This design was run with a modified .lib file in place of the original IHP SG13G2 PDK's. Gate delays, capacitances and power were changed (see the excerpt below), so these are not the results of the original IHP SG13G2. The PDK's .lef, .gds and wire RC files are unchanged.

File: src/rtl/fir_pkg.sv
// Shared types and helpers for the time-multiplexed FIR tap sequencer.
package fir_pkg;

  localparam int NTAPS_DEF = 8;

  typedef enum logic [1:0] {
    ST_ZERO,
    ST_IDLE,
    ST_MAC,
    ST_DONE
  } state_e;

  // (ptr - k) mod n using one compare and one add; the caller keeps ptr, k < n.
  function automatic int unsigned wrap_dec(input int unsigned ptr, input int unsigned k,
                                           input int unsigned n);
    return (ptr >= k) ? (ptr - k) : (ptr + n - k);
  endfunction

endpackage

File: src/rtl/fir_mod_counter.sv
// Modulo-N up counter with synchronous clear; clear wins over increment.
module fir_mod_counter #(
  parameter int N = 8,
  parameter int W = $clog2(N)
) (
  input  logic         clk,
  input  logic         rst_n,
  input  logic         clr,
  input  logic         inc,
  output logic [W-1:0] cnt
);

  localparam logic [W-1:0] MAX = W'(N - 1);

  logic [W-1:0] cnt_q, cnt_d;

  // NOTE: the default assignment on the first line keeps this block free of latches.
  always_comb begin
    cnt_d = cnt_q;
    if (clr) begin
      cnt_d = '0;
    end else if (inc) begin
      cnt_d = (cnt_q == MAX) ? '0 : cnt_q + 1'b1;
    end
  end

  // NOTE: state flops use non-blocking assignment so every flop samples pre-edge values.
  always_ff @(posedge clk or negedge rst_n) begin
    if (!rst_n) begin
      cnt_q <= '0;
    end else begin
      cnt_q <= cnt_d;
    end
  end

  assign cnt = cnt_q;

endmodule

File: src/rtl/fir_tap_sequencer.sv
// Control FSM for a single-MAC FIR: zero-walks the sample RAM, accepts one sample,
// steps NTAPS MAC cycles with matched sample/coef addresses, then offers the result.
module fir_tap_sequencer
  import fir_pkg::*;
#(
  parameter int NTAPS = NTAPS_DEF,
  parameter int AW    = $clog2(NTAPS)
) (
  input  logic          clk,
  input  logic          rst_n,
  input  logic          clear,
  input  logic          in_valid,
  output logic          in_ready,
  output logic          out_valid,
  input  logic          out_ready,
  output logic          busy,
  output logic          smp_we,
  output logic          smp_zero,
  output logic [AW-1:0] smp_waddr,
  output logic [AW-1:0] smp_raddr,
  output logic [AW-1:0] coef_addr,
  output logic          mac_clr,
  output logic          mac_en
);

  localparam logic [AW-1:0] K_LAST = AW'(NTAPS - 1);

  state_e        state_q, state_d;
  logic [AW-1:0] base_q, base_d;
  logic [AW-1:0] k, wr_ptr;
  logic          k_last, accept;
  logic          in_zero, in_idle, in_mac, in_done;

  assign in_zero = (state_q == ST_ZERO);
  assign in_idle = (state_q == ST_IDLE);
  assign in_mac  = (state_q == ST_MAC);
  assign in_done = (state_q == ST_DONE);
  assign k_last  = (k == K_LAST);

  assign in_ready = in_idle && !clear;
  assign accept   = in_ready && in_valid;

  fir_mod_counter #(.N(NTAPS), .W(AW)) u_tap_cnt (
    .clk   (clk),
    .rst_n (rst_n),
    .clr   (clear || accept),
    .inc   (in_zero || in_mac),
    .cnt   (k)
  );

  // wr_ptr is parked at 0 for the whole zero walk, so it leaves ZERO at 0.
  fir_mod_counter #(.N(NTAPS), .W(AW)) u_wr_ptr (
    .clk   (clk),
    .rst_n (rst_n),
    .clr   (in_zero),
    .inc   (accept),
    .cnt   (wr_ptr)
  );

  always_comb begin
    state_d = state_q;
    base_d  = base_q;
    unique case (state_q)
      ST_ZERO: if (k_last) state_d = ST_IDLE;
      ST_IDLE: if (accept) begin
        state_d = ST_MAC;
        base_d  = wr_ptr;
      end
      ST_MAC:  if (k_last) state_d = ST_DONE;
      ST_DONE: if (out_ready) state_d = ST_IDLE;
      default: state_d = ST_ZERO;
    endcase
    if (clear) state_d = ST_ZERO;
  end

  always_ff @(posedge clk or negedge rst_n) begin
    if (!rst_n) begin
      state_q <= ST_ZERO;
      base_q  <= '0;
    end else begin
      state_q <= state_d;
      base_q  <= base_d;
    end
  end

  // The zero walk is held off while rst_n is low so reset presents idle-valued strobes.
  assign smp_zero  = in_zero && rst_n && !clear;
  assign smp_we    = smp_zero || accept;
  assign smp_waddr = in_idle ? wr_ptr : (in_zero ? k : '0);

  assign mac_en    = in_mac && !clear;
  assign mac_clr   = mac_en && (k == '0);
  assign coef_addr = in_mac ? k : '0;
  assign smp_raddr = in_mac ? AW'(wrap_dec(32'(base_q), 32'(k), NTAPS)) : '0;

  assign out_valid = in_done && !clear;
  assign busy      = !in_idle;

endmodule

File: config.mk
export PLATFORM = ihp-sg13g2
export DESIGN_NAME = fir_tap_sequencer
export DESIGN_NICKNAME = d
export VERILOG_FILES = /design/src/rtl/fir_pkg.sv /design/src/rtl/fir_mod_counter.sv /design/src/rtl/fir_tap_sequencer.sv
export SDC_FILE = /design/constraint.sdc
export NUM_CORES = 1
export LEC_CHECK = 0
export BUFFER_PORTS_ARGS = -buffer_cell sg13g2_buf_2
export CAP_MARGIN = 15
export CORE_MARGIN = 20
export CORE_UTILIZATION = 24
export CTS_CLUSTER_SIZE = 6
export DETAILED_ROUTE_END_ITERATION = 16
export LIB_FILES = /design/modified/sg13g2_stdcell_typ_1p20V_25C.lib
export PLACE_DENSITY = 0.4
export SYNTH_ARGS = -nofsm -noshare
export SYNTH_HDL_FRONTEND = slang
export SYNTH_SLANG_ARGS = --single-unit
File: constraint.sdc
create_clock -name clk -period 1.6 [get_ports clk]
set_clock_uncertainty 0.15 [all_clocks]
set_input_delay 0.08 -clock clk [delete_from_list [all_inputs] [get_ports clk]]
set_output_delay 0.08 -clock clk [all_outputs]
set_load 0.01 [all_outputs]
File: ihp-sg13g2_excerpts/config.mk
# From ihp-sg13g2/config.mk (excerpt)
# A value set with ?= is a default, which the design's own settings replace.
export DONT_USE_CELLS += \
sg13g2_lgcp_1 \
sg13g2_sighold \
sg13g2_slgcp_1 \
sg13g2_dfrbp_2
export MIN_ROUTING_LAYER    ?= Metal2
export MAX_ROUTING_LAYER    ?= Metal5
File: ihp-sg13g2_excerpts/tech.lef
# From ihp-sg13g2/lef/sg13g2_tech.lef (excerpt)
LAYER Metal2
  TYPE ROUTING ;
  DIRECTION VERTICAL ;
  PITCH 0.48 ;
  WIDTH 0.20 ;
END Metal2
LAYER Metal3
  TYPE ROUTING ;
  DIRECTION HORIZONTAL ;
  PITCH 0.42 ;
  WIDTH 0.20 ;
END Metal3
LAYER Metal4
  TYPE ROUTING ;
  DIRECTION VERTICAL ;
  PITCH 0.48 ;
  WIDTH 0.20 ;
END Metal4
LAYER Metal5
  TYPE ROUTING ;
  DIRECTION HORIZONTAL ;
  PITCH 0.42 ;
  WIDTH 0.20 ;
END Metal5
# From ihp-sg13g2/lef/sg13g2_stdcell.lef (excerpt)
SITE CoreSite
  CLASS CORE ;
  SIZE 0.48 BY 3.78 ;
END CoreSite
File: ihp-sg13g2_excerpts/setRC.tcl
# From ihp-sg13g2/setRC.tcl (excerpt)
# Resistance in kohm and capacitance in pF, per um of wire. Final timing uses extracted values instead.
set_layer_rc -layer Metal2 -resistance 2.53519E-03 -capacitance 1.69121E-04
set_layer_rc -layer Metal3 -resistance 1.54329E-03 -capacitance 1.82832E-04
set_layer_rc -layer Metal4 -resistance 6.31424E-04 -capacitance 1.66454E-04
set_layer_rc -layer Metal5 -resistance 6.84051E-04 -capacitance 8.57431E-05
set_wire_rc -signal -resistance 2.07259E-03 -capacitance 1.73072E-04
set_wire_rc -clock -resistance 2.48603E-03 -capacitance 1.44812E-04
File: ihp-sg13g2_excerpts/modified/cells.lib
/* modified .lib: these are not the original PDK's values */
/* An excerpt, not the whole library; the values are the modified ones that the flow read. Cells:
   for some kinds of gate, the type with the most total area after synthesis of run 1. It also
   covers part of the worst setup path after layout of run 1. Delay tables are given for some arcs
   of that path, cut to the rows and columns near its slews and loads. Further tables are examples,
   with their first few index points only. Other cells, attributes and tables are omitted. */
/* /design/modified/sg13g2_stdcell_typ_1p20V_25C.lib (modified) */
library (sg13g2_stdcell_typ_1p20V_25C) {
  delay_model : table_lookup;
  capacitive_load_unit (1,pf);
  leakage_power_unit : "1pW";
  time_unit : "1ns";
  voltage_unit : "1V";
  input_threshold_pct_fall : 50;
  input_threshold_pct_rise : 50;
  nom_voltage : 1.2;
  output_threshold_pct_fall : 50;
  output_threshold_pct_rise : 50;
  slew_lower_threshold_pct_fall : 20;
  slew_lower_threshold_pct_rise : 20;
  slew_upper_threshold_pct_fall : 80;
  slew_upper_threshold_pct_rise : 80;
  power_lut_template (POWER_7x7ds1) {
    variable_1 : input_transition_time;
    variable_2 : total_output_net_capacitance;
  }
  lu_table_template (TIMING_DELAY_7x7ds1) {
    variable_1 : input_net_transition;
    variable_2 : total_output_net_capacitance;
  }
  power_lut_template (passive_POWER_7x1ds1) {
    variable_1 : input_transition_time;
  }
  cell (sg13g2_a21oi_1) {
    area : 9.072;
    cell_leakage_power : 58.3833;
    pin (Y) {
      direction : "output";
      function : "!((A1*A2)+B1)";
      timing () {
        related_pin : "A1";
        timing_sense : negative_unate;
        timing_type : combinational;
        cell_rise (TIMING_DELAY_7x7ds1) {
          index_1 ("0.0186, 0.0966, 0.174");
          index_2 ("0.001, 0.0234");
          values ( \
            "0.0248624, 0.0947126", \
            "0.0385033, 0.111916", \
            "0.0459704, 0.12638" \
          );
        }
      }
      internal_power () {
        related_pin : "B1";
        rise_power (POWER_7x7ds1) {
          index_1 ("0.0186, 0.0966, 0.174");
          index_2 ("0.001, 0.0234");
          values ( \
            "0.00169768, 0.0020364", \
            "0.00165268, 0.00184801", \
            "0.00176926, 0.00179006" \
          );
        }
      }
    }
    pin (A1) {
      direction : "input";
      capacitance : 0.00274267;
    }
    pin (A2) {
      direction : "input";
      capacitance : 0.00277504;
    }
    pin (B1) {
      direction : "input";
      capacitance : 0.00261924;
    }
  }
  cell (sg13g2_and2_1) {
    area : 9.072;
    cell_leakage_power : 57.7962;
    pin (X) {
      direction : "output";
      function : "(A*B)";
      timing () {
        related_pin : "A";
        timing_sense : positive_unate;
        timing_type : combinational;
        cell_rise (TIMING_DELAY_7x7ds1) {
          index_1 ("0.0186, 0.0966");
          index_2 ("0.001, 0.0234");
          values ( \
            "0.0483972, 0.0986099", \
            "0.0718957, 0.122819" \
          );
        }
      }
    }
    pin (A) {
      direction : "input";
      capacitance : 0.00231373;
    }
    pin (B) {
      direction : "input";
      capacitance : 0.00230787;
    }
  }
  cell (sg13g2_buf_2) {
    area : 9.072;
    pin (X) {
      direction : "output";
      function : "A";
      timing () {
        related_pin : "A";
        timing_sense : positive_unate;
        timing_type : combinational;
        cell_fall (TIMING_DELAY_7x7ds1) {
          index_1 ("0.0186, 0.0966");
          index_2 ("0.001, 0.0468");
          values ( \
            "0.0592163, 0.118891", \
            "0.0944088, 0.155345" \
          );
        }
      }
    }
    pin (A) {
      direction : "input";
      capacitance : 0.00295976;
    }
  }
  cell (sg13g2_buf_4) {
    area : 14.5152;
    cell_leakage_power : 215.907;
    pin (X) {
      direction : "output";
      function : "A";
    }
    pin (A) {
      direction : "input";
      capacitance : 0.00418343;
    }
  }
  cell (sg13g2_dfrbpq_1) {
    area : 48.9888;
    cell_leakage_power : 387.992;
    pin (Q) {
      direction : "output";
      function : "IQ";
      timing () {
        related_pin : "CLK";
        timing_sense : non_unate;
        timing_type : rising_edge;
        cell_rise (TIMING_DELAY_7x7ds1) {
          index_1 ("0.0186, 0.0966");
          index_2 ("0.001, 0.0234, 0.039");
          values ( \
            "0.0937872, 0.132934, 0.158923", \
            "0.11633, 0.155821, 0.18188" \
          );
        }
      }
    }
    pin (CLK) {
      direction : "input";
      capacitance : 0.00290816;
      internal_power () {
        rise_power (passive_POWER_7x1ds1) {
          index_1 ("0.0186, 0.0966, 0.174");
          values ( \
            "0.00651761, 0.00628969, 0.00630527" \
          );
        }
      }
    }
    pin (D) {
      direction : "input";
      capacitance : 0.0014906;
    }
    pin (RESET_B) {
      direction : "input";
      capacitance : 0.00534099;
    }
    ff (IQ,IQN) {
      clear : "RESET_B'";
      clocked_on : "CLK";
      next_state : "D";
    }
  }
  cell (sg13g2_dlygate4sd3_1) {
    area : 16.3296;
    pin (X) {
      direction : "output";
      function : "A";
      timing () {
        related_pin : "A";
        timing_sense : positive_unate;
        timing_type : combinational;
        cell_fall (TIMING_DELAY_7x7ds1) {
          index_1 ("0.0186, 0.0966");
          index_2 ("0.001, 0.0234");
          values ( \
            "0.348162, 0.42394", \
            "0.390013, 0.465768" \
          );
        }
      }
    }
    pin (A) {
      direction : "input";
      capacitance : 0.00169698;
    }
  }
  cell (sg13g2_inv_1) {
    area : 5.4432;
    cell_leakage_power : 30.8716;
    pin (Y) {
      direction : "output";
      function : "!(A)";
      timing () {
        related_pin : "A";
        timing_sense : negative_unate;
        timing_type : combinational;
        cell_rise (TIMING_DELAY_7x7ds1) {
          index_1 ("0.0186, 0.0966");
          index_2 ("0.001, 0.0234");
          values ( \
            "0.0121332, 0.0500892", \
            "0.0235017, 0.0751536" \
          );
        }
      }
    }
    pin (A) {
      direction : "input";
      capacitance : 0.00321154;
    }
  }
  cell (sg13g2_mux2_1) {
    area : 18.144;
    cell_leakage_power : 93.6088;
    pin (X) {
      direction : "output";
      function : "(!S*A0)+(S*A1)";
      timing () {
        related_pin : "A0";
        timing_sense : positive_unate;
        timing_type : combinational;
        cell_rise (TIMING_DELAY_7x7ds1) {
          index_1 ("0.0186, 0.0966");
          index_2 ("0.001, 0.0234");
          values ( \
            "0.0451022, 0.0854183", \
            "0.0653764, 0.105882" \
          );
        }
      }
    }
    pin (A0) {
      direction : "input";
      capacitance : 0.0030308;
    }
    pin (A1) {
      direction : "input";
      capacitance : 0.00314422;
    }
    pin (S) {
      direction : "input";
      capacitance : 0.00550484;
    }
  }
  cell (sg13g2_nand2b_1) {
    area : 9.072;
    cell_leakage_power : 55.3057;
    pin (Y) {
      direction : "output";
      function : "!(!A_N*B)";
      timing () {
        related_pin : "B";
        timing_sense : negative_unate;
        timing_type : combinational;
        cell_rise (TIMING_DELAY_7x7ds1) {
          index_1 ("0.174, 0.3294, 0.6408");
          index_2 ("0.001, 0.0234");
          values ( \
            "0.0476447, 0.121305", \
            "0.0609529, 0.160415", \
            "0.0773683, 0.217495" \
          );
        }
      }
    }
    pin (A_N) {
      direction : "input";
      capacitance : 0.00168163;
    }
    pin (B) {
      direction : "input";
      capacitance : 0.00226903;
    }
  }
  cell (sg13g2_nor2_1) {
    area : 7.2576;
    cell_leakage_power : 34.8279;
    pin (Y) {
      direction : "output";
      function : "!(A+B)";
      timing () {
        related_pin : "A";
        timing_sense : negative_unate;
        timing_type : combinational;
        cell_rise (TIMING_DELAY_7x7ds1) {
          index_1 ("0.0186, 0.0966");
          index_2 ("0.001, 0.0234");
          values ( \
            "0.0264272, 0.108938", \
            "0.0413347, 0.128545" \
          );
        }
      }
      internal_power () {
        related_pin : "B";
        rise_power (POWER_7x7ds1) {
          index_1 ("0.0186, 0.0966, 0.174");
          index_2 ("0.001, 0.0234");
          values ( \
            "0.00221144, 0.00262507", \
            "0.00212886, 0.0023743", \
            "0.00228141, 0.00235241" \
          );
        }
      }
    }
    pin (A) {
      direction : "input";
      capacitance : 0.00273661;
    }
    pin (B) {
      direction : "input";
      capacitance : 0.00262715;
    }
  }
  cell (sg13g2_o21ai_1) {
    area : 9.072;
    cell_leakage_power : 73.4512;
    pin (Y) {
      direction : "output";
      function : "!((A1+A2)*B1)";
      timing () {
        related_pin : "A1";
        timing_sense : negative_unate;
        timing_type : combinational;
        cell_rise (TIMING_DELAY_7x7ds1) {
          index_1 ("0.0186, 0.0966");
          index_2 ("0.001, 0.0234, 0.039");
          values ( \
            "0.0427786, 0.143121, 0.21183", \
            "0.0610229, 0.16386, 0.23275" \
          );
        }
      }
    }
    pin (A1) {
      direction : "input";
      capacitance : 0.00360756;
    }
    pin (A2) {
      direction : "input";
      capacitance : 0.00357444;
    }
    pin (B1) {
      direction : "input";
      capacitance : 0.0034343;
    }
  }
  cell (sg13g2_or3_1) {
    area : 12.7008;
    cell_leakage_power : 43.8923;
    pin (X) {
      direction : "output";
      function : "(A+B+C)";
      timing () {
        related_pin : "A";
        timing_sense : positive_unate;
        timing_type : combinational;
        cell_rise (TIMING_DELAY_7x7ds1) {
          index_1 ("0.0186, 0.0966, 0.174");
          index_2 ("0.001, 0.0234, 0.039");
          values ( \
            "0.0426072, 0.08725, 0.116099", \
            "0.0695917, 0.114495, 0.143317", \
            "0.0879377, 0.133562, 0.162359" \
          );
        }
      }
    }
    pin (A) {
      direction : "input";
      capacitance : 0.00199756;
    }
    pin (B) {
      direction : "input";
      capacitance : 0.00194628;
    }
    pin (C) {
      direction : "input";
      capacitance : 0.00185037;
    }
  }
  cell (sg13g2_xnor2_1) {
    area : 14.5152;
    cell_leakage_power : 91.5405;
    pin (Y) {
      direction : "output";
      function : "!(A^B)";
      timing () {
        related_pin : "A";
        timing_sense : non_unate;
        timing_type : combinational;
        cell_rise (TIMING_DELAY_7x7ds1) {
          index_1 ("0.0186, 0.0966, 0.174");
          index_2 ("0.001, 0.0234");
          values ( \
            "0.027742, 0.0950716", \
            "0.0417883, 0.111477", \
            "0.0505141, 0.125647" \
          );
        }
      }
    }
    pin (A) {
      direction : "input";
      capacitance : 0.00579044;
    }
    pin (B) {
      direction : "input";
      capacitance : 0.00524096;
    }
  }
}
The following results are with the modified .lib, not the original.
# The excerpt's cells in the synthesized netlist of run 1
[synth_cells_by_type]
columns = ["lib_cell", "count", "area_um2"]
rows = [
  ["dfrbpq_1", 11, 538.9],
  ["nor2_1", 12, 87.1],
  ["a21oi_1", 8, 72.6],
  ["xnor2_1", 4, 58.1],
  ["nand2b_1", 6, 54.4],
  ["mux2_1", 2, 36.3],
  ["o21ai_1", 4, 36.3],
  ["and2_1", 3, 27.2],
  ["or3_1", 2, 25.4],
  ["inv_1", 4, 21.8],
  ["buf_4", 1, 14.5],
  ["types not in the excerpt (10)", 23, 224.9],
  ["total", 80, 1197.5],
]

# Cell delays on the worst setup path of the routed design of run 1
# Extracted parasitics: loads include the wires, and delays are computed at the effective capacitance, not at the whole load.
[layout_path_start]
path_type = "input to output"
port_arrival_ns = 0.0800
[layout_arcs]
columns = ["lib_cell", "pins", "edges", "input_wire_delay_ns", "input_slew_ns", "fanout", "load_pF", "arc_delay_ns"]
rows = [
  ["dlygate4sd3_1", "A -> X", "fall -> fall", 0.0000, 0.0000, 1, 0.0036, 0.3468],
  ["buf_2", "A -> X", "fall -> fall", 0.0000, 0.0373, 5, 0.0215, 0.0944],
  ["inv_1", "A -> Y", "fall -> rise", 0.0002, 0.0437, 5, 0.0185, 0.0488],
  ["nand3_1", "A -> Y", "rise -> fall", 0.0002, 0.0501, 7, 0.0352, 0.1911],
  ["nand2b_1", "B -> Y", "fall -> rise", 0.0002, 0.2183, 1, 0.0035, 0.0604],
  ["buf_2", "A -> X", "rise -> rise", 0.0000, 0.0460, 1, 0.0134, 0.0856],
]
[layout_path_end]
t_arrival_ns = 0.9079
required_ns = 1.3700
setup_slack_ns = 0.4621

The following results are with the modified .lib, not the original.
==> results.toml, run 1 <==
[outcome]
status = "finished, final reports clean"

[sta]
drv_fanout = 0
maxSlewHeadroom_pct = 91.3
setup_viol_count_final = 0
drv_slew = 0
finalHoldViolations = 0
tns_ns = 0
layout_min_cycle_time_ns = 1.14
post-route-period-util_pct = 71.1
max_freq_mhz = 879
worst_pin_slew_ns = 0.219
rsz0062_at_grt = "false"

[global_routing]
top_usage_layer = "Metal2"
grtUsageTotal_pct = 3.08
overflow = 0
grtUsagemetal4_pct = 0
grt_pass1_wl_um = 4000
use_metal3_pct = 4.89
grt_pass1_vias = 632
use_metal2_pct = 7.79
grt_start_max_net_pins = 9
antenna_found_initial = 0

[final_layout]
drive_gt1_share_pct = 22.7
multi_input_area_um2 = 615
synthToLayoutAreaGrowth_pct = 26.4
fillers = 319
num_antenna_cells = 0
nNetsFinal = 116
seq_area_um2 = 539

[routing]
vias = 599
ant_nets = 0
post_drt_via_cell_ratio = 5.45
wl_per_cell_um = 23.6
drt_iter0_drc = 23
drc_errors = 0
wirelength_um = 2600
dr.pass1.iters = 4

[pwr]
p_leak_nw = 89.5
fin_total_pwr_mw = 0.412
power_density_nw_per_um2 = 272
peakVddDrop_mv = 1.55

[cts]
root_buffer = "buf_4"
cts.sinks = 11
cts-buffers-inserted = 3
clk_latency_ns = 0.17
clk_pin_slew_ns = 0.04
htreeDepth = 1
cts-resized-gates = 0
cts_tree = "done"
clockBufferDepth = 2

[worst_setup_path]
cp_top_family = "buffers and inverters"
arrival_ns = 0.91
slowest_delay_ns = 0.35
crit_buf_inv = 4
cp-start-kind = "input pin"
cp_common_cell = "buf_2"
critPathKind = "in2out"
crit_chain = "dlygate4sd3_1, buf_2, inv_1, nand3_1, nand2b_1, buf_2"
worst_path_max_delay_cell = "dlygate4sd3_1"
cp.required_ns = 1.37
end_kind = "output port"
critical_path.max_fanout = 7

[floorplanning]
die_area_um2 = 12200
die_y_um = 111
initial_core_util_pct = 26.6
io_pins = 21
core_um2 = 4500
rows = 17
taps = 0
die_w_um = 111

[worst_hold_path]
hp-class = "reg2reg"

[yosys]
ys_seq_area_share_pct = 45.0
synthSimpleGateAreaFrac_pct = 29.8
syn-num-nets = 85
synth_compound_area_share_pct = 10.0
yosys-mux-area-fraction_pct = 3.03
synth_comb_area_leader = "simple AND/OR/NAND/NOR gates"
syn_inst = 80
synth_warnings = 1
syn_area_um2 = 1200
synth_xor_area_share_pct = 8.49
synth_cell_types = 21
ys_ff_latch = 11
synth.avg_cell_area_um2 = 15.0

[place]
globalplace.congestion = 0.506
io_buffers = 20
dpl.hpwl_um = 2100

[flow_run]
drv_cap = 0
==> per-layer routing <==
layer	share of wire [%]	wire length (um)
Metal2	52	1360
Metal5	0	0
Metal3	46	1200
Metal4	1.5	39
==> cells in the mapped netlist (all sizes together) <==
cell type	number	area, um^2
and2	3	27.2
nor2b	4	39.9
xor2	3	43.5
nand2	7	50.8
a21oi	8	72.6
nor3	2	18.1
dfrbpq	11	539
nor2	12	87.1
and3	2	25.4
inv	4	21.8
nand3	2	18.1
nand4	1	10.9
mux2	2	36.3
nand2b	6	54.4
o21ai	4	36.3
or3	2	25.4
xnor2	4	58.1
buf	2	21.8
a22oi	1	10.8
==> kinds of logic after synthesis <==
kind of cell | after synthesis
buffers and inverters | 6
and+or+nand+nor | 41
xor gates and xnor gates | 7
DFF | 11
muxes | 2
AOI/OAI and AO/OA | 13
==> tightest hold or removal path, cell delays in order, from the launching register on <==
cell,delay (ns)
dfrbpq_1,0.11
nand2_1,0.02
nand2_1,0.03
==> final cells by class <==
class,instances,area share (%)
flip-flops and latches,11,35.6
inverters,4,1.44
multi-input cells,63,40.6
repair buffers,28,18.8
clock buffers,4,3.48
==> power breakdown <==
| part | total (mW) | switching, mW | internal [mW] |
|---|---|---|---|
| clock | 0.132 | 0.0612 | 0.0711 |
| sequential | 0.231 | 0.00729 | 0.224 |
| combinational | 0.0482 | 0.0255 | 0.0227 |
| total | 0.412 | 0.0940 | 0.317 |
==> final timing paths <==
path	depth (start not counted)	slack (ns)	startpoint	end
max in group asynchronous	3	0.77	rst_n	base_q[0]$_DFFE_PN0P_
max reg2reg	5	0.53	state_q[0]$_DFFE_PN0P_	state_q[0]$_DFFE_PN0P_
max	6	0.46	clear	smp_we
min in group asynchronous	2	0.28	rst_n	state_q[0]$_DFFE_PN0P_
min reg2reg	2	0.03	base_q[0]$_DFFE_PN0P_	base_q[0]$_DFFE_PN0P_
min	2	0.03	base_q[0]$_DFFE_PN0P_	base_q[0]$_DFFE_PN0P_
==> flip-flops by register name (all words and copies together), names as in the netlist <==
name           flops
base_q             3
state_q            2
u_tap_cnt.cnt      3
u_wr_ptr.cnt       3
==> metrics by stage <==
step	std cells	hold WS, ns	area [um^2]	utilization (%)	worst slack [ns]
floorplan	80	-0.0403	1200	-	0.931
global placement	101	0.0302	1380	30.6	0.753
detailed placement	101	0.0313	1380	30.6	0.740
CTS	110	0.0384	1510	33.6	0.449
global route	110	0.0521	1510	33.6	0.395
finish	110	0.0326	1510	33.6	0.462
==> cells in the final DEF (no fill, tap or decap), drive strengths merged <==
master,instances
dfrbpq,11
nor3,2
nor2,12
and2,3
inv,4
nor2b,4
dlygate4sd3,5
buf,27
and3,2
or3,2
nand2,7
nand2b,6
mux2,2
o21ai,4
a22oi,1
xnor2,4
nand4,1
xor2,3
nand3,2
a21oi,8
==> timing repair <==
action	in CTS	in global routing
setup buffers	0	0
hold endpoints to repair	10	0
hold buffers	5	0
Note: power is estimated with default switching activity, not from simulation.
==> run 2: changes to the inputs <==
- PLACE_DENSITY: 0.4 -> 0.42
- clock period: 1.6 -> 1 ns (I/O delays scaled with it)
The following results are with the modified .lib, not the original.
==> results.toml, run 2 (synthesis gave the netlist of run 1 again) <==
[global_routing]
antenna_found_initial = 0
grt_pass1_vias = 675
grt_start_max_net_pins = 9
overflow = 0
grt_pass1_wl_um = 4230
grtUsageTotal_pct = 3.15

[place]
place_area_um2 = 1380
globalplace.congestion = 0.516
io_buffers = 20
dpl.hpwl_um = 2060
dp_cells = 101

[outcome]
status = "finished, final reports clean"

[final_layout]
stdcell_count = 112
nNetsFinal = 118
synthToLayoutAreaGrowth_pct = 28.9
num_antenna_cells = 0
fin_area_um2 = 1540
drive_gt1_share_pct = 24.1
layout_common_cells = "buf_2 (22), nor2_1 (12), dfrbpq_1 (11)"
utilization_pct = 34.3
final_common_cell = "buf_2"
fillers = 308

[floorplanning]
core_um2 = 4500
initial_core_util_pct = 26.6
io_pins = 21
taps = 0
die_y_um = 111
die_w_um = 111
rows = 17
die_area_um2 = 12200

[routing]
ant_nets = 0
drc_errors = 0
wl_per_cell_um = 23.3
wirelength_um = 2610
route.metal3.wl_um = 1160
wl_metal2_um = 1430
wl_metal4_um = 23
drt_iter0_drc = 29
post_drt_via_cell_ratio = 5.50
dr.pass1.iters = 3
vias = 616

[worst_setup_path]
worst_path_max_delay_cell = "dlygate4sd3_1"
cp_common_cell = "buf_2"
critical_path.max_fanout = 6
cp-start-kind = "input pin"
r2r_cells = 4
cp.required_ns = 0.80
crit_chain = "dlygate4sd3_1, buf_2, and3_1, nand2b_1, buf_2"
end_kind = "output port"
arrival_ns = 0.73
critPathKind = "in2out"
slowest_delay_ns = 0.33

[sta]
setup_viol_count_final = 0
layout_min_cycle_time_ns = 0.926
drv_slew = 0
rsz0062_at_grt = "false"
max_freq_mhz = 1080
drv_fanout = 0
post-route-period-util_pct = 92.6
maxSlewHeadroom_pct = 91.6
tns_ns = 0
finalHoldViolations = 0
worst_pin_slew_ns = 0.211
hold_ws_ns = 0.0292

[cts]
cts_tree = "done"
clk_latency_ns = 0.17
cts.sinks = 11
htreeDepth = 1
clk_pin_slew_ns = 0.04
cts-buffers-inserted = 3
root_buffer = "buf_4"
clockBufferDepth = 2

[flow_run]
drv_cap = 0

[worst_hold_path]
hp-class = "reg2reg"
hold_path_depth = 2

[pwr]
peakVddDrop_mv = 2.09
power_density_nw_per_um2 = 433
p_leak_nw = 90.7
==> run 2: cell types whose count changed in the layout (fill, tap and decap cells not counted), sizes merged <==
cell,change
buf,+1
dlygate4sd3,+1
==> run 2: critical path: cells and delay by family <==
family,cells,cell delay (ns)
and+or+nand+nor,2,0.15
buffers and inverters,3,0.52
==> run 2: worst paths after layout <==
check                                        from                      to  slack, ns
max                                         rst_n                  smp_we       0.07
max in group asynchronous                   rst_n   base_q[1]$_DFFE_PN0P_       0.20
min                         base_q[0]$_DFFE_PN0P_   base_q[0]$_DFFE_PN0P_       0.03
min reg2reg                 base_q[0]$_DFFE_PN0P_   base_q[0]$_DFFE_PN0P_       0.03
max reg2reg                state_q[1]$_DFFE_PN0P_  state_q[1]$_DFFE_PN0P_       0.08
min in group asynchronous                   rst_n   base_q[2]$_DFFE_PN0P_       0.25
==> run 2: final cells by class <==
cell class / instances / area, um^2 / area share, %
multi-input combinational: 63 / 621 / 40.2
clock buffer: 4 / 52.6 / 3.41
timing repair buffer: 30 / 310 / 20.1
inverter: 4 / 21.8 / 1.41
sequential: 11 / 539 / 34.9
==> run 2: report_power, final <==
group          total, mW  internal (mW)  switching (mW)
registers          0.370          0.358          0.0122
logic             0.0817         0.0398          0.0419
clock network      0.217          0.114           0.103
==> run 2: metrics by stage <==
stage	total power, mW	setup WS, ns
final	0.668	0.0735
after floorplan	0.411	0.331
after global routing	0.702	0.0230
after global placement	0.447	0.212
after detailed placement	0.447	0.187
after CTS	0.675	0.0416
==> run 2: what timing repair did <==
action | 4_1_cts | 5_1_grt
hold buffers | 5 | 1
setup buffers | 0 | 1
resized for setup | 0 | 2
endpoints found under the hold margin | 14 | 2
setup endpoints to repair | 0 | 2
==> run 2: per-layer routing <==
layer   GRT usage, %  part of all wire (%)  vias to the layer above
Metal5             0                     0                        -
Metal4             0                  0.88                        0
Metal3          4.95                    44                        6
Metal2          8.02                    55                      274
Metal1             -                     -                      336
==> run 3: changes to the inputs <==
- PLACE_DENSITY: 0.42 -> 0.52
The following results are with the modified .lib, not the original.
==> results.toml, run 3 (synthesis gave the netlist of run 1 again) <==
[cts]
htreeDepth = 1
cts_tree = "done"
clk_latency_ns = 0.17
cts.sinks = 11
clockBufferDepth = 2
root_buffer = "buf_4"
clk_pin_slew_ns = 0.05
cts-buffers-inserted = 3

[routing]
wl_metal4_um = 17
vias = 620
dr.pass1.iters = 2
wl_metal2_um = 1390
route.metal3.wl_um = 1140
drc_errors = 0
post_drt_via_cell_ratio = 5.54
wl_per_cell_um = 22.8
ant_nets = 0
drt_iter0_drc = 30
wirelength_um = 2550

[final_layout]
synthToLayoutAreaGrowth_pct = 29.4
fillers = 305
drive_gt1_share_pct = 24.1
num_antenna_cells = 0
nNetsFinal = 118
layout_common_cells = "buf_2 (21), nor2_1 (12), dfrbpq_1 (11)"
final_common_cell = "buf_2"

[floorplanning]
die_w_um = 111
rows = 17
core_um2 = 4500
io_pins = 21
die_y_um = 111
initial_core_util_pct = 26.6
taps = 0
die_area_um2 = 12200

[sta]
rsz0062_at_grt = "false"
setup_viol_count_final = 0
post-route-period-util_pct = 94.9
layout_min_cycle_time_ns = 0.949
max_freq_mhz = 1050
maxSlewHeadroom_pct = 91.9
worst_pin_slew_ns = 0.202
tns_ns = 0
hold_ws_ns = 0.0298
drv_fanout = 0
drv_slew = 0
finalHoldViolations = 0

[pwr]
power_density_nw_per_um2 = 432
clkPwrFrac_pct = 32.7
p_sw_mw = 0.158
power_switching_share_pct = 23.6
p_comb_share_pct = 12.2
peakVddDrop_mv = 4.82
p_leak_nw = 90.4
intPower_mw = 0.512
seqPwrFrac_pct = 55.1

[worst_setup_path]
cp-start-kind = "input pin"
cp_top_family = "buffers and inverters"
slowest_delay_ns = 0.34
cp_common_cell = "buf_2"
crit_buf_inv = 3
cp.required_ns = 0.80
end_kind = "output port"
crit_chain = "dlygate4sd3_1, buf_2, and3_1, nand2b_1, buf_2"
worst_path_max_delay_cell = "dlygate4sd3_1"
critPathKind = "in2out"
critical_path.max_fanout = 6
arrival_ns = 0.75

[global_routing]
grt_start_max_net_pins = 9
grt_pass1_wl_um = 4010
grtUsageTotal_pct = 3.04
antenna_found_initial = 0
overflow = 0
grt_pass1_vias = 644

[place]
dpl.hpwl_um = 2000
globalplace.congestion = 0.489
io_buffers = 20

[flow_run]
drv_cap = 0

[outcome]
status = "finished, final reports clean"

[worst_hold_path]
hp-class = "reg2reg"
run 3: power by group through the flow:
| stage | Clock (mW) | Combinational [mW] | Sequential [mW] |
|---|---|---|---|
| after global placement | 0 | 0.0704 | 0.374 |
| after detailed placement | 0 | 0.0711 | 0.374 |
| after floorplan | 0 | 0.0406 | 0.370 |
| after global routing | 0.245 | 0.0915 | 0.370 |
| final | 0.219 | 0.0819 | 0.369 |
| after CTS | 0.226 | 0.0821 | 0.369 |
run 3: timing repair:
item	CTS	global route
hold endpoints to repair	15	0
setup endpoints to repair	0	2
hold buffers	6	0
setup buffers	0	1
gates resized for setup	0	3
run 3: path summary, 6_finish.rpt:
path | endpoint | startpoint | slack (ns) | depth (start not counted)
min in group asynchronous | state_q[1]$_DFFE_PN0P_ | rst_n | 0.26 | 2
hold / removal | base_q[0]$_DFFE_PN0P_ | base_q[0]$_DFFE_PN0P_ | 0.03 | 2
max in group asynchronous | base_q[2]$_DFFE_PN0P_ | rst_n | 0.19 | 3
hold reg to reg | base_q[0]$_DFFE_PN0P_ | base_q[0]$_DFFE_PN0P_ | 0.03 | 2
setup reg to reg | state_q[1]$_DFFE_PN0P_ | state_q[0]$_DFFE_PN0P_ | 0.12 | 4
setup / recovery | smp_we | rst_n | 0.05 | 5
run 3: routing by layer:
metal   up-vias  global-route usage [%]  part of all wire, %
Metal5        -                       0                    0
Metal4        0                       0                 0.67
Metal3        8                    4.72                   45
Metal2      276                    7.83                   55
Metal1      336                       -                    -
run 3: layout make-up:
class	count	area [um^2]	share of cell area, %
inverters	4	21.8	1.41
flip-flops and latches	11	539	34.8
repair buffers	30	316	20.4
multi-input cells	63	621	40.0
clock buffers	4	52.6	3.40
run 3: worst register-to-register path, stage delays in order, from the launching register on:
cell and delay (ns):
dfrbpq_1 0.15, nor2b_2 0.09, a22oi_1 0.04, nor2_1 0.03
dlygate4sd3_1 0.35
run 3: through the flow:
step | util (%) | std cells | setup WS, ns | cell area [um^2] | total power [mW]
floorplan | - | 80 | 0.331 | 1200 | 0.411
global placement | 30.6 | 101 | 0.232 | 1380 | 0.445
detailed placement | 30.6 | 101 | 0.207 | 1380 | 0.445
CTS | 34.0 | 111 | 0.000442 | 1530 | 0.677
global route | 34.4 | 112 | 0.0147 | 1550 | 0.706
finish | 34.4 | 112 | 0.0515 | 1550 | 0.669
